[src/rtl/instr_fetch_unit.sv]
// RV32 fetch stage: sequential PC generation, req/gnt instruction memory port,
// 2-entry {pc, instr} buffer to decode, redirect flush. Option macro: FETCH_MISALIGN_TRAP_EN.
module instr_fetch_unit #(
    parameter logic [31:0] RESET_PC = 32'h0000_0000
) (
    input  logic        clk,
    input  logic        reset,
    output logic        imem_req,
    output logic [31:0] imem_addr,
    input  logic        imem_gnt,
    input  logic        imem_rvalid,
    input  logic [31:0] imem_rdata,
    input  logic        redirect,
    input  logic [31:0] redirect_pc,
    output logic        if_valid,
    input  logic        if_ready,
    output logic [31:0] if_instr,
    output logic [31:0] if_pc,
    output logic [31:0] if_pcplus4,
    output logic        misalign
);

    localparam logic [31:0] NOP = 32'h0000_0013;

`ifdef FETCH_MISALIGN_TRAP_EN
    typedef enum logic [1:0] {ST_BOOT = 2'd0, ST_FETCH = 2'd1, ST_FLUSH = 2'd2, ST_HALT = 2'd3} state_e;
`else
    typedef enum logic [1:0] {ST_BOOT = 2'd0, ST_FETCH = 2'd1, ST_FLUSH = 2'd2} state_e;
`endif

    state_e      state_q, state_d;
    logic [31:0] pc_q, pc_d;
    logic [1:0]  outst_q, outst_d;
    logic [1:0]  drop_q, drop_d;
    logic [1:0]  cnt_q, cnt_d;
    logic [31:0] s0_pc_q, s0_pc_d, s0_instr_q, s0_instr_d;
    logic [31:0] s1_pc_q, s1_pc_d, s1_instr_q, s1_instr_d;
    logic [31:0] pcp4_q, pcp4_d;
    logic        misalign_q, misalign_d;

    logic        pop_s, req_s, gnt_s, rsp_s, push_s, trap_s, halted_s;
    logic [2:0]  occ_s, inflight_s;
    logic [1:0]  cnt_pop_s;
    logic [31:0] tag_s, tgt_s;

    // A word leaving for decode frees its slot in the same cycle, which is what
    // keeps a 1-cycle memory streaming at one instruction per clock.
    assign pop_s      = (cnt_q != 2'd0) && if_ready;
    assign occ_s      = {1'b0, outst_q} + {1'b0, cnt_q} - {2'b00, pop_s};
    assign req_s      = (state_q == ST_FETCH) && (occ_s < 3'd2);
    assign gnt_s      = req_s && imem_gnt;
    assign rsp_s      = imem_rvalid && (outst_q != 2'd0);
    assign push_s     = (state_q == ST_FETCH) && rsp_s && !redirect;
    // Outstanding requests are consecutive words ending at pc_q-4, so the oldest one is:
    assign tag_s      = pc_q - {28'd0, outst_q, 2'b00};
    assign cnt_pop_s  = cnt_q - {1'b0, pop_s};
    assign inflight_s = {1'b0, outst_q} + {2'b00, gnt_s} - {2'b00, rsp_s};

`ifdef FETCH_MISALIGN_TRAP_EN
    assign tgt_s    = redirect_pc;
    assign trap_s   = redirect && (redirect_pc[1:0] != 2'b00);
    assign halted_s = (state_q == ST_HALT);
`else
    assign tgt_s    = redirect_pc & 32'hFFFF_FFFC;
    assign trap_s   = 1'b0;
    assign halted_s = 1'b0;
`endif

    // Next-state logic for the FSM, request counters and the head-first buffer.
    always_comb begin
        state_d    = state_q;
        pc_d       = pc_q;
        outst_d    = outst_q;
        drop_d     = drop_q;
        misalign_d = misalign_q;
        s0_pc_d    = s0_pc_q;
        s0_instr_d = s0_instr_q;
        s1_pc_d    = s1_pc_q;
        s1_instr_d = s1_instr_q;

        if (pop_s) begin
            s0_pc_d    = s1_pc_q;
            s0_instr_d = s1_instr_q;
        end else begin
            s0_pc_d    = s0_pc_q;
            s0_instr_d = s0_instr_q;
        end

        if (push_s) begin
            if (cnt_pop_s == 2'd0) begin
                s0_pc_d    = tag_s;
                s0_instr_d = imem_rdata;
            end else begin
                s1_pc_d    = tag_s;
                s1_instr_d = imem_rdata;
            end
        end else begin
            s1_pc_d    = s1_pc_q;
            s1_instr_d = s1_instr_q;
        end
        cnt_d = cnt_pop_s + {1'b0, push_s};

        case (state_q)
            ST_BOOT: begin
                state_d = ST_FETCH;
            end
            ST_FETCH: begin
                if (gnt_s) begin
                    pc_d = pc_q + 32'd4;
                end else begin
                    pc_d = pc_q;
                end
                outst_d = inflight_s[1:0];
            end
            ST_FLUSH: begin
                if (imem_rvalid && (drop_q != 2'd0)) begin
                    drop_d  = drop_q - 2'd1;
                    state_d = (drop_q == 2'd1) ? ST_FETCH : ST_FLUSH;
                end else begin
                    drop_d  = drop_q;
                    state_d = (drop_q == 2'd0) ? ST_FETCH : ST_FLUSH;
                end
            end
`ifdef FETCH_MISALIGN_TRAP_EN
            ST_HALT: begin
                state_d = ST_HALT;
            end
`endif
            default: begin
                state_d = ST_BOOT;
            end
        endcase

        if (redirect && !halted_s) begin
            pc_d    = tgt_s;
            cnt_d   = 2'd0;
            outst_d = 2'd0;
            if (trap_s) begin
`ifdef FETCH_MISALIGN_TRAP_EN
                state_d    = ST_HALT;
`endif
                misalign_d = 1'b1;
                drop_d     = 2'd0;
            end else if (state_q != ST_FLUSH) begin
                drop_d  = inflight_s[1:0];
                state_d = (inflight_s != 3'd0) ? ST_FLUSH : ST_FETCH;
            end else begin
                pc_d = tgt_s;
            end
        end else begin
            misalign_d = misalign_q;
        end

        pcp4_d = s0_pc_d + 32'd4;
    end

    // State and buffer registers.
    always_ff @(posedge clk or posedge reset) begin
        if (reset) begin
            state_q    <= ST_BOOT;
            pc_q       <= RESET_PC;
            outst_q    <= 2'd0;
            drop_q     <= 2'd0;
            cnt_q      <= 2'd0;
            s0_pc_q    <= RESET_PC;
            s0_instr_q <= NOP;
            s1_pc_q    <= RESET_PC;
            s1_instr_q <= NOP;
            pcp4_q     <= RESET_PC + 32'd4;
            misalign_q <= 1'b0;
        end else begin
            state_q    <= state_d;
            pc_q       <= pc_d;
            outst_q    <= outst_d;
            drop_q     <= drop_d;
            cnt_q      <= cnt_d;
            s0_pc_q    <= s0_pc_d;
            s0_instr_q <= s0_instr_d;
            s1_pc_q    <= s1_pc_d;
            s1_instr_q <= s1_instr_d;
            pcp4_q     <= pcp4_d;
            misalign_q <= misalign_d;
        end
    end

    assign imem_req   = req_s;
    assign imem_addr  = pc_q;
    assign if_valid   = (cnt_q != 2'd0);
    assign if_instr   = s0_instr_q;
    assign if_pc      = s0_pc_q;
    assign if_pcplus4 = pcp4_q;
    assign misalign   = misalign_q;

endmodule

[config.mk]
export PLATFORM = ihp-sg13g2
export DESIGN_NAME = instr_fetch_unit
export DESIGN_NICKNAME = d
export VERILOG_FILES = /design/src/rtl/instr_fetch_unit.sv
export SDC_FILE = /design/constraint.sdc
export NUM_CORES = 1
export LEC_CHECK = 0
export BUFFER_PORTS_ARGS = -buffer_cell sg13g2_buf_2
export CAP_MARGIN = 20
export CORE_ASPECT_RATIO = 0.8
export CORE_MARGIN = 20
export CORE_UTILIZATION = 56
export DETAILED_ROUTE_END_ITERATION = 10
export PLACE_DENSITY = 0.86
export SETUP_SLACK_MARGIN = 0.2
export SLEW_MARGIN = 10
export SYNTH_ARGS = -nofsm -noshare
export SYNTH_HDL_FRONTEND = slang
export SYNTH_SLANG_ARGS = --single-unit
[constraint.sdc]
create_clock -name clk -period 6.1 [get_ports clk]
set_input_delay 1.22 -clock clk [delete_from_list [all_inputs] [get_ports clk]]
set_output_delay 1.22 -clock clk [all_outputs]
set_load 0.005 [all_outputs]
Word-level counts from Yosys, hierarchy flattened:

Index checks and enable logic that the tools add are counted.
W data, S select, Z words.

* input bits: 70
* logic and storage cells: 68
* register bits after elaboration: 200
* output and inout port bits: 131

* multiplexer cells: 23
* bitwise operators: 1
* order comparisons: 1
* eq/ne operators: 4
* reduce and logical (&&, ||, !) cells: 19
* add/sub/neg operators: 10

Operators with widths (count)
* $mux W32: 9
* $add A32 B3 Y32 const B: 2
* $sub A32 B4 Y32: 1
* $mux W2: 13
* $reduce_bool A2 Y1: 5
* $logic_and A1 B1 Y1: 7
* $logic_not A2 Y1: 3
* $pmux W2 S3: 1
* $sub A3 B1 Y3: 2
* $eq A2 B1 Y1 const B: 2
* $reduce_and A2 Y1: 2
* $add A2 B1 Y3: 1
* $add A2 B2 Y3: 1
* $lt A3 B2 Y1 const B: 1
* $reduce_bool A3 Y1: 1
* $add A2 B1 Y2: 1
* $eq A2 B2 Y1 const B: 1
* $ne A2 B2 Y1 const B: 1
* $sub A2 B1 Y2: 1
* $sub A2 B1 Y2 const B: 1
* $logic_not A1 Y1: 1
* $not A1 Y1: 1

Logic depth before layout (Yosys ltp):

Gate-level depths: netlist (run 1).

* word-level depth: 12
* mapped depth: 13
* gate-level depth less buffers: 9

Least setup slack after synthesis (run 1):

OpenSTA, ideal clock, no wires.

* path type: input to register
* from: input imem_rvalid
* to: register pcp4_q[28] (netlist: if_pcplus4[28])
* stages: 11
* setup slack: 3.207 ns
* arrival time: 2.767 ns
* required time: 5.974 ns
* setup time: 0.126 ns
* cells stage by stage: buf_8 inv_1 or4_1 buf_2 nor2_2 nand3b_1 a221oi_1 nand4_1 nor4_2 nor2b_1 xnor2_1

* cells in the longest elaborated chain, start to end: 5

RTL lines
* from (decl): line 11 `input logic imem_rvalid,`
* $logic_and A1 B1 Y1: line 52 `assign rsp_s = imem_rvalid && (outst_q != 2'd0);`
* $logic_and A1 B1 Y1 (2 in a row): line 53 `assign push_s = (state_q == ST_FETCH) && rsp_s && !redirect;`
* $mux W32: line 89 `if (push_s) begin`
* $add A32 B3 Y32: line 154 `pcp4_d = s0_pc_d + 32'd4;`
* via pcp4_d[28]: line 38 `logic [31:0] pcp4_q, pcp4_d;`
* to (signal assigned): line 169 `pcp4_q <= RESET_PC + 32'd4;`
* to (signal assigned): line 181 `pcp4_q <= pcp4_d;`
* to (decl): line 38

The timed path passes the listed nets, and every way through them passes these cells.
A chain may end at the register's enable or synchronous reset.

Worst setup path in the final report (run 1):

* from: input if_ready
* to: register pcp4_q[28] (netlist: if_pcplus4[28])

* cells in the longest elaborated chain, start to end: 6

RTL lines
* from (decl): line 16 `input logic if_ready,`
* $logic_and A1 B1 Y1 *: line 48 `assign pop_s = (cnt_q != 2'd0) && if_ready;`
* $sub A2 B1 Y2: line 56 `assign cnt_pop_s = cnt_q - {1'b0, pop_s};`
* $logic_not A2 Y1: line 90 `if (cnt_pop_s == 2'd0) begin`
* $mux W32: line 90
* $mux W32 *: line 89
* $add A32 B3 Y32 *: line 154
* via pcp4_d[28]: line 38

The timed path passes the listed nets; every way through them passes the cells marked *.

==> results of run 1 <==
-- cell families (layout without fill, tap and decap cells) --
| kind of cell | count (synthesis) | in the layout | share of synthesized area |
|---|---|---|---|
| xor gates and xnor gates | 88 | 88 | 0.07072 |
| buffers and inverters | 105 | 362 | 0.04691 |
| other | 1 | 3 | 0.0004018 |
| AOI/OAI and AO/OA | 141 | 141 | 0.07523 |
| DFF | 194 | 194 | 0.5262 |
| and+or+nand+nor | 316 | 316 | 0.1560 |
| muxes | 124 | 124 | 0.1246 |
-- registers in the layout, summed over array words and instances (netlist names) --
signal	count
if_pcplus4	32
state_q	2
outst_q	2
cnt_q	2
if_pc	30
s1_instr_q	32
imem_addr	30
if_instr	32
drop_q	2
s1_pc_q	30
-- worst reg2reg max path: stages, from the launching register on --
cell	delay [ps]
dfrbpq_1	240
o21ai_1	300
buf_1	250
buf_1	220
buf_1	210
buf_1	210
and3_1	180
a21oi_1	50
a22oi_1	170
nand3_1	210
nor4_2	340
nor2b_1	190
xnor2_1	100
-- final cells by class --
| cell class | count | area share |
|---|---|---|
| clock buffers | 49 | 0.07054 |
| multi-input cells | 669 | 0.3613 |
| tie cells | 3 | 0.001021 |
| clock inverters | 2 | 0.0005105 |
| repair buffers | 294 | 0.1167 |
| flip-flops and latches | 194 | 0.4457 |
| inverters | 17 | 0.004339 |
-- power by group --
part | switching, W | internal, W
combinational | 0.000430 | 0.000455
clock | 0.000386 | 0.000779
sequential | 0.000150 | 0.00223
total | 0.000967 | 0.00346
-- routing by layer --
layer	track usage	vias up	wire, um
Metal2	0.2443	3656	18640
Metal1	-	4004	-
Metal4	0.0006445	4	1327
Metal5	0	-	7
Metal3	0.1761	272	18060
-- Yosys cell counts (13+ instances only) --
| library cell | number |
|---|---|
| nor3_1 | 15 |
| nand4_1 | 15 |
| and2_1 | 25 |
| xnor2_1 | 50 |
| a21oi_1 | 51 |
| nand3_1 | 41 |
| inv_1 | 17 |
| dfrbpq_1 | 194 |
| xor2_1 | 38 |
| nor2_1 | 60 |
| buf_1 | 66 |
| mux2_1 | 124 |
| o21ai_1 | 71 |
| nand2_1 | 91 |
| buf_2 | 13 |
-- cells in the final DEF, fill, tap and decap left out, drive strengths merged, types with 17 or more instances in the layout --
| cell type | synthesis | routed |
|---|---|---|
| buf | 88 | 343 |
| xor2 | 38 | 38 |
| and2 | 25 | 25 |
| nand2 | 91 | 91 |
| xnor2 | 50 | 50 |
| o21ai | 71 | 71 |
| nand3 | 41 | 41 |
| mux2 | 124 | 124 |
| inv | 17 | 19 |
| dfrbpq | 194 | 194 |
| nor3 | 17 | 17 |
| a21oi | 52 | 52 |
| nor2 | 62 | 62 |
-- worst max path at each step --
stage	start	endpoint	cells after the start
5_1_grt	if_ready	if_pcplus4[28]$_DFF_PP0_	13
2_1_floorplan	reset	cnt_q[0]$_DFF_PP0_	1
6_report	if_ready	if_pcplus4[28]$_DFF_PP0_	13
4_1_cts	if_ready	if_pcplus4[28]$_DFF_PP0_	13
3_5_place_dp	if_ready	if_pcplus4[28]$_DFF_PP0_	13
3_3_place_gp	if_ready	if_pcplus4[28]$_DFF_PP0_	13
-- per-stage QoR --
step / util / power (W)
after floorplan: - / 0.002882
after global placement: 0.6386 / 0.003234
after detailed placement: 0.6386 / 0.003272
after CTS: 0.6874 / 0.004445
after global routing: 0.6874 / 0.004606
final: 0.6874 / 0.004432
==> impl_results.md, run 1 <==
* Status: complete, but fails checks
* Failing checks: fanout limit
* CP Max Fanout at 8
* Post-DP Area at 19810 sq um
* Tap Count at 0
* Crit-path cells: buf_2 > o21ai_1 > buf_1 > buf_1 > buf_1 > buf_1 > and3_1 > a21oi_1 > a22oi_1 > nand3_1 > nor4_2 > nor2b_1 > xnor2_1
* Tcrit/Tclk final at 0.5479
* Initial core utilization at 0.5823
* Clk sinks at 194
* Seq/Total Area, Yosys at 0.5262
* Final hold violations at 0
* Worst R2R Path Depth at 12
* Antenna Cells at 0
* Setup slack after placement at 2426 ps
* Syn. warnings at 1
* Detailed placement HPWL at 29720 um
* Port buffer count at 195
* Register area at 9504 sq um
* Die area at 48310 sq um
* Largest cells by area after synthesis: dfrbpq_1 (53%), mux2_1 (12%), xnor2_1 (4.0%)
* Reg-to-Reg End: if_pcplus4[28]$_DFF_PP0_
* Clk Latency, worst-skew pair at 370 ps
* Tmin final at 3342 ps
* First-pass iteration count of the detailed router at 4
* GRT Total Usage at 0.1033
* Pwr per Cell Area at 207.8 nW/um^2
* Critical path startpoint category: primary input
* Hold buffer count at CTS at 0
* Max-slew violation count at 0
* Cell count after synthesis at 969
* Global-route wire length before repair at 57570 um
* Rows at 41
* Post-synth top area share at 0.5262
* Multi-input gate area at 7704 sq um
* Root Driver: buf_8
* CP most frequent cell: buf_1
* Vias in the first global route at 8109
* Initial antenna violation count at 0
* Type of the worst min-delay path: register to register
* Clk buf depth at 3
* Crit-path slowest cell: nor4_2
* LEAKAGE at 761.4 nW
* DR WL/cell at 30.97 um
* Reg2Reg Setup Slack at 3280 ps
* Setup TNS Final at 0 ps
* Placer Congestion at 0.5742
* Worst-margin pin slew at 524.4 ps
* CP top delay family: buffers and inverters
* Final non-filler cell area at 21320 sq um
* Cts repair resizes at 0
* Crit path largest cell delay at 340 ps
* Seq cells post-synth at 194
* Layout cell share with drive strength beyond 1 at 0.2052
* CTS tree: built
* Required time worst endpoint at 6340 ps
* Antenna Nets Post-Route at 0
* Worst Path Buf+Inv at 5
* Setup violators final at 0
* Synth area leader: dfrbpq_1
* Drt drc at 0
* Critical R2R Launch: cnt_q[1]$_DFF_PP0_
* Clk pin slew, worst setup/hold paths at 30 ps
* Initial DRC count at 512
* Nets@finish at 1298
* Worst hold path endpoint: if_pcplus4[1]$_DFF_PP0_
* Worst Hold Launch: if_pcplus4[1]$_DFF_PP0_
* Max-cap check violation count at 0
* P&R area growth vs syn at 18.06%
* Synthesized area at 18060 sq um
* I/O pins at 201
* Core ar. at 31020 sq um
* Die Span X at 240.8 um
* Die Y-Extent at 200.6 um
* Layout Cells excl Fill at 1228
* Hold Slack at 296.8 ps
* Fill cells at 1396
* Routed wire length at 38040 um
* Critical path class: primary input to register
* Vias per inst at 6.463
* VDD IR max at 2.627 mV
* Critical path data arrival time at 3580 ps
* Worst setup EP type: register
* Htree depth at 5
* Hold path cells at 1
* Gr ovfl total at 0
* Worst Clk Skew at 7.205 ps
* Largest net degree at the start of global routing at 17
* DR vias at 7936
* Number of setup buffers added after CTS at 0
* Rel. slew slack at 0.7909
* TritonCTS Buffers at 49
* Post-placement cell count at 1177
* Final Worst Setup Slack at 2758 ps
* Predominant post-synthesis flop cell: dfrbpq_1
* Syn_area_per_cell at 18.64 sq um
* Yosys cell types at 34
* Pins over their fanout limit at 1
* RSZ-0062 raised after global routing: no
* Max Clk Rate at 0.2992 GHz
Note: power is estimated with default switching activity, not from simulation.
==> run 2, diff against run 1 <==
Settings changed: ABC_AREA from default to 1, CORE_UTILIZATION 56 to 51, PLACE_DENSITY 0.86 to 0.83.
Clock period 6.1 ns to 2.7 ns, I/O delays scaled along.
==> run 2 against run 1 <==
The run ends with fanout limit, setup timing unresolved. Combinational power increased to 3.3 times the previous value. Worst hold slack got worse by 13 ps. Utilization increased by 1.4 points. Routed wire length increased by 16%. Clock power increased by 130%. Die area increased by 6.8%. Critical endpoint is now outst_q[1]$_DFFE_PP0P_. Highest routed layer unchanged.
==> impl_results.md, run 2 <==
* Rows at 43 (was 41)
* Crit-path slowest cell: dfrbpq_2 (was nor4_2)
* Critical path class: register to register (was primary input to register)
* Nets@finish at 1729 (was 1298)
* Routed wire length at 44180 um (was 38040 um)
* VDD IR max at 6.728 mV (was 2.627 mV)
* Vias in the first global route at 9406 (was 8109)
* Clk pin slew, worst setup/hold paths at 30 ps (about the same)
* Cell count after synthesis at 1118 (was 969)
* Die area at 51600 sq um (was 48310 sq um)
* Failing checks: fanout limit, setup timing (was fanout limit)
* Max-slew violation count at 0 (unchanged)
* Global-route wire length before repair at 64840 um (was 57570 um)
* Max-cap check violation count at 0 (unchanged)
* Tap Count at 0 (unchanged)
* DR vias at 9733 (was 7936)
* Hold buffer count at CTS at 0 (unchanged)
* Clk sinks at 194 (unchanged)
* Vias per inst at 5.867 (was 6.463)
* Tmin final at 2899 ps
* TritonCTS Buffers at 49 (unchanged)
* List of most frequent post-synthesis cells: dfrbpq_1 (194), nand2_1 (179), inv_1 (118) (was dfrbpq_1 (194), mux2_1 (124), nand2_1 (91))
* Type of the worst min-delay path: register to register (unchanged)
* First-pass iteration count of the detailed router at 4 (unchanged)
* Required time worst endpoint at 2940 ps (was 6340 ps)
* Post-DP Area at 20650 sq um (was 19810 sq um)
* DR WL/cell at 26.63 um (was 30.97 um)
* Drt drc at 0 (unchanged)
* Setup violators final at 15 (was 0)
* Critical path startpoint category: register (was primary input)
* Status: complete, but fails checks (unchanged)
* Syn_area_per_cell at 15.94 sq um (was 18.64 sq um)
* Clk buf depth at 3 (unchanged)
* Worst setup EP type: register (unchanged)
* Pins over their fanout limit at 1 (unchanged)
* Root Driver: buf_8 (unchanged)
* Worst Hold Launch: if_pcplus4[1]$_DFF_PP0_ (unchanged)
* Commonest non-fill, non-tap cells in the layout: buf_1 (291), buf_2 (235), dfrbpq_1 (187) (was buf_2 (195), dfrbpq_1 (194), mux2_1 (124))
* Yosys cell types at 36 (was 34)
* Core ar. at 33940 sq um (was 31020 sq um)
* Die Span X at 249.0 um (was 240.8 um)
* I/O pins at 201 (unchanged)
* Seq/Total Area, Yosys at 0.5332 (was 0.5262)
* Gr ovfl total at 0 (unchanged)
* Placer Congestion at 0.5338 (was 0.5742)
* Worst Clk Skew at 12.93 ps (was 7.205 ps)
* Synth area leader: dfrbpq_1 (unchanged)
* Largest net degree at the start of global routing at 17 (unchanged)
* Hold Slack at 283.6 ps (was 296.8 ps)
* Largest cells by area after synthesis: dfrbpq_1 (53%), nand2_1 (7.3%), o21ai_1 (5.4%) (was dfrbpq_1 (53%), mux2_1 (12%), xnor2_1 (4.0%))
* P&R area growth vs syn at 33.53% (was 18.06%)
* Commonest non-fill, non-tap cell in the layout: buf_1 (was buf_2)
* Critical path data arrival time at 3140 ps (was 3580 ps)
* Detailed placement HPWL at 31490 um (was 29720 um)
* Seq cells post-synth at 194 (unchanged)
* Setup slack after placement at -366.8 ps (was 2426 ps)
* Worst-margin pin slew at 636.9 ps (was 524.4 ps)
* RSZ-0062 raised after global routing: yes (was no)
* Final hold violations at 0 (unchanged)
* Clk Latency, worst-skew pair at 380 ps (was 370 ps)
* Htree depth at 5 (unchanged)
* Pwr per Cell Area at 468.7 nW/um^2 (was 207.8 nW/um^2)
* Predominant post-synthesis flop cell: dfrbpq_1 (unchanged)
* Final non-filler cell area at 23800 sq um (was 21320 sq um)
* CP startpoint: state_q[0]$_DFF_PP0_ (was if_ready)
* LEAKAGE at 819.2 nW (was 761.4 nW)
* CP most frequent cell: buf_1 (unchanged)
* Die Y-Extent at 207.2 um (was 200.6 um)
* Initial antenna violation count at 0 (unchanged)
* CP Max Fanout at 2 (was 8)
* Tcrit/Tclk final at 1.074
* Fill cells at 1530 (was 1396)
* CTS tree: built (unchanged)
* Syn. warnings at 1 (unchanged)
* Rel. slew slack at 0.7460 (was 0.7909)
* Post-synth top area share at 0.5332 (was 0.5262)
* Port buffer count at 195 (unchanged)
* Antenna Nets Post-Route at 0 (unchanged)
* Initial DRC count at 752 (was 512)
* Antenna Cells at 0 (unchanged)
* GRT Total Usage at 0.1083 (was 0.1033)
* Initial core utilization at 0.5253 (was 0.5823)
* Layout cell share with drive strength beyond 1 at 0.2592 (was 0.2052)
* Max Clk Rate at 0.3450 GHz
* Crit path largest cell delay at 210 ps (was 340 ps)
* Most frequent cell after synthesis: dfrbpq_1 (unchanged)
* Critical R2R Launch: state_q[0]$_DFF_PP0_ (was cnt_q[1]$_DFF_PP0_)
* Synthesized area at 17830 sq um (was 18060 sq um)
* Final Worst Setup Slack at -198.6 ps (was 2758 ps)
## run 2: changes by cell type after synthesis, moves of 25 or more
cell	delta
inv_1	+101
mux2_1	-100
nand2_1	+88
nand2_2	+25
nor3_1	+25
o21ai_1	+36
xor2_1	-36
## run 2: cell families (layout without fill, tap and decap cells)
logic type | Yosys count | in the layout | share of synthesized area
AOI/OAI and AO/OA | 214 | 214 | 0.1137
xor gates and xnor gates | 49 | 49 | 0.03990
buffers and inverters | 193 | 732 | 0.07553
DFF | 194 | 194 | 0.5332
muxes | 25 | 25 | 0.02555
other | 1 | 3 | 0.0004071
and+or+nand+nor | 442 | 442 | 0.2117
## run 2: report_power, final
group	internal [W]	switching [W]
clock network	0.00176	0.000878
registers	0.00526	0.000382
logic	0.00131	0.00156
## run 2: timing repair
item                                    4_1_cts  5_1_grt
resized for setup                            23       69
endpoints found under the setup margin       13       22
pin swaps                                    28       40
setup buffers                               131       26
## run 2: final timing paths
kind | end | slack, ps | depth (start not counted)
setup / recovery | outst_q[1]$_DFFE_PP0P_ | -200 | 36
max in group asynchronous | imem_addr[16]$_DFFE_PP0P_ | 1510 | 5
setup reg to reg | outst_q[1]$_DFFE_PP0P_ | -200 | 36
hold reg to reg | if_pcplus4[1]$_DFF_PP0_ | 280 | 1
hold / removal | if_pcplus4[1]$_DFF_PP0_ | 280 | 1
min in group asynchronous | if_instr[4]$_DFFE_PP1P_ | 440 | 2
## run 2: final cells by class
class / instances / area (sq um) / area share
Inverter: 125 / 722.1 / 0.03034
Timing Repair Buffer: 556 / 4897 / 0.2057
Multi-Input combinational cell: 730 / 7131 / 0.2996
Tie cell: 3 / 21.77 / 0.0009147
Sequential cell: 194 / 9517 / 0.3998
Clock buffer: 49 / 1504 / 0.06319
Clock inverter: 2 / 10.89 / 0.0004574
## run 2: worst max-delay path: cells and delay by family, from the launching register on
family	cells	cell delay, ps
buf+inv	34	2380
flops	1	210
simple gates	1	100
compound gates	1	80
## run 2: layer usage
layer	GRT usage	routed length, um	up-vias	share of wire
Metal4	0.005684	2533	13	0.057
Metal1	-	-	4879	-
Metal3	0.1621	18110	428	0.41
Metal2	0.2799	23440	4413	0.53
Metal5	0	99	-	0.0022
## run 2: metrics by stage
stage | TNS, ps | std cells | utilization | power (W)
global placement | -1670 | 1451 | 0.6085 | 0.008173
finish | -1059 | 1659 | 0.7014 | 0.01116
CTS | 0 | 1633 | 0.6838 | 0.01104
detailed placement | -2847 | 1451 | 0.6085 | 0.008289
floorplan | -391.1 | 1120 | - | 0.007077
global route | -4442 | 1659 | 0.7014 | 0.01166
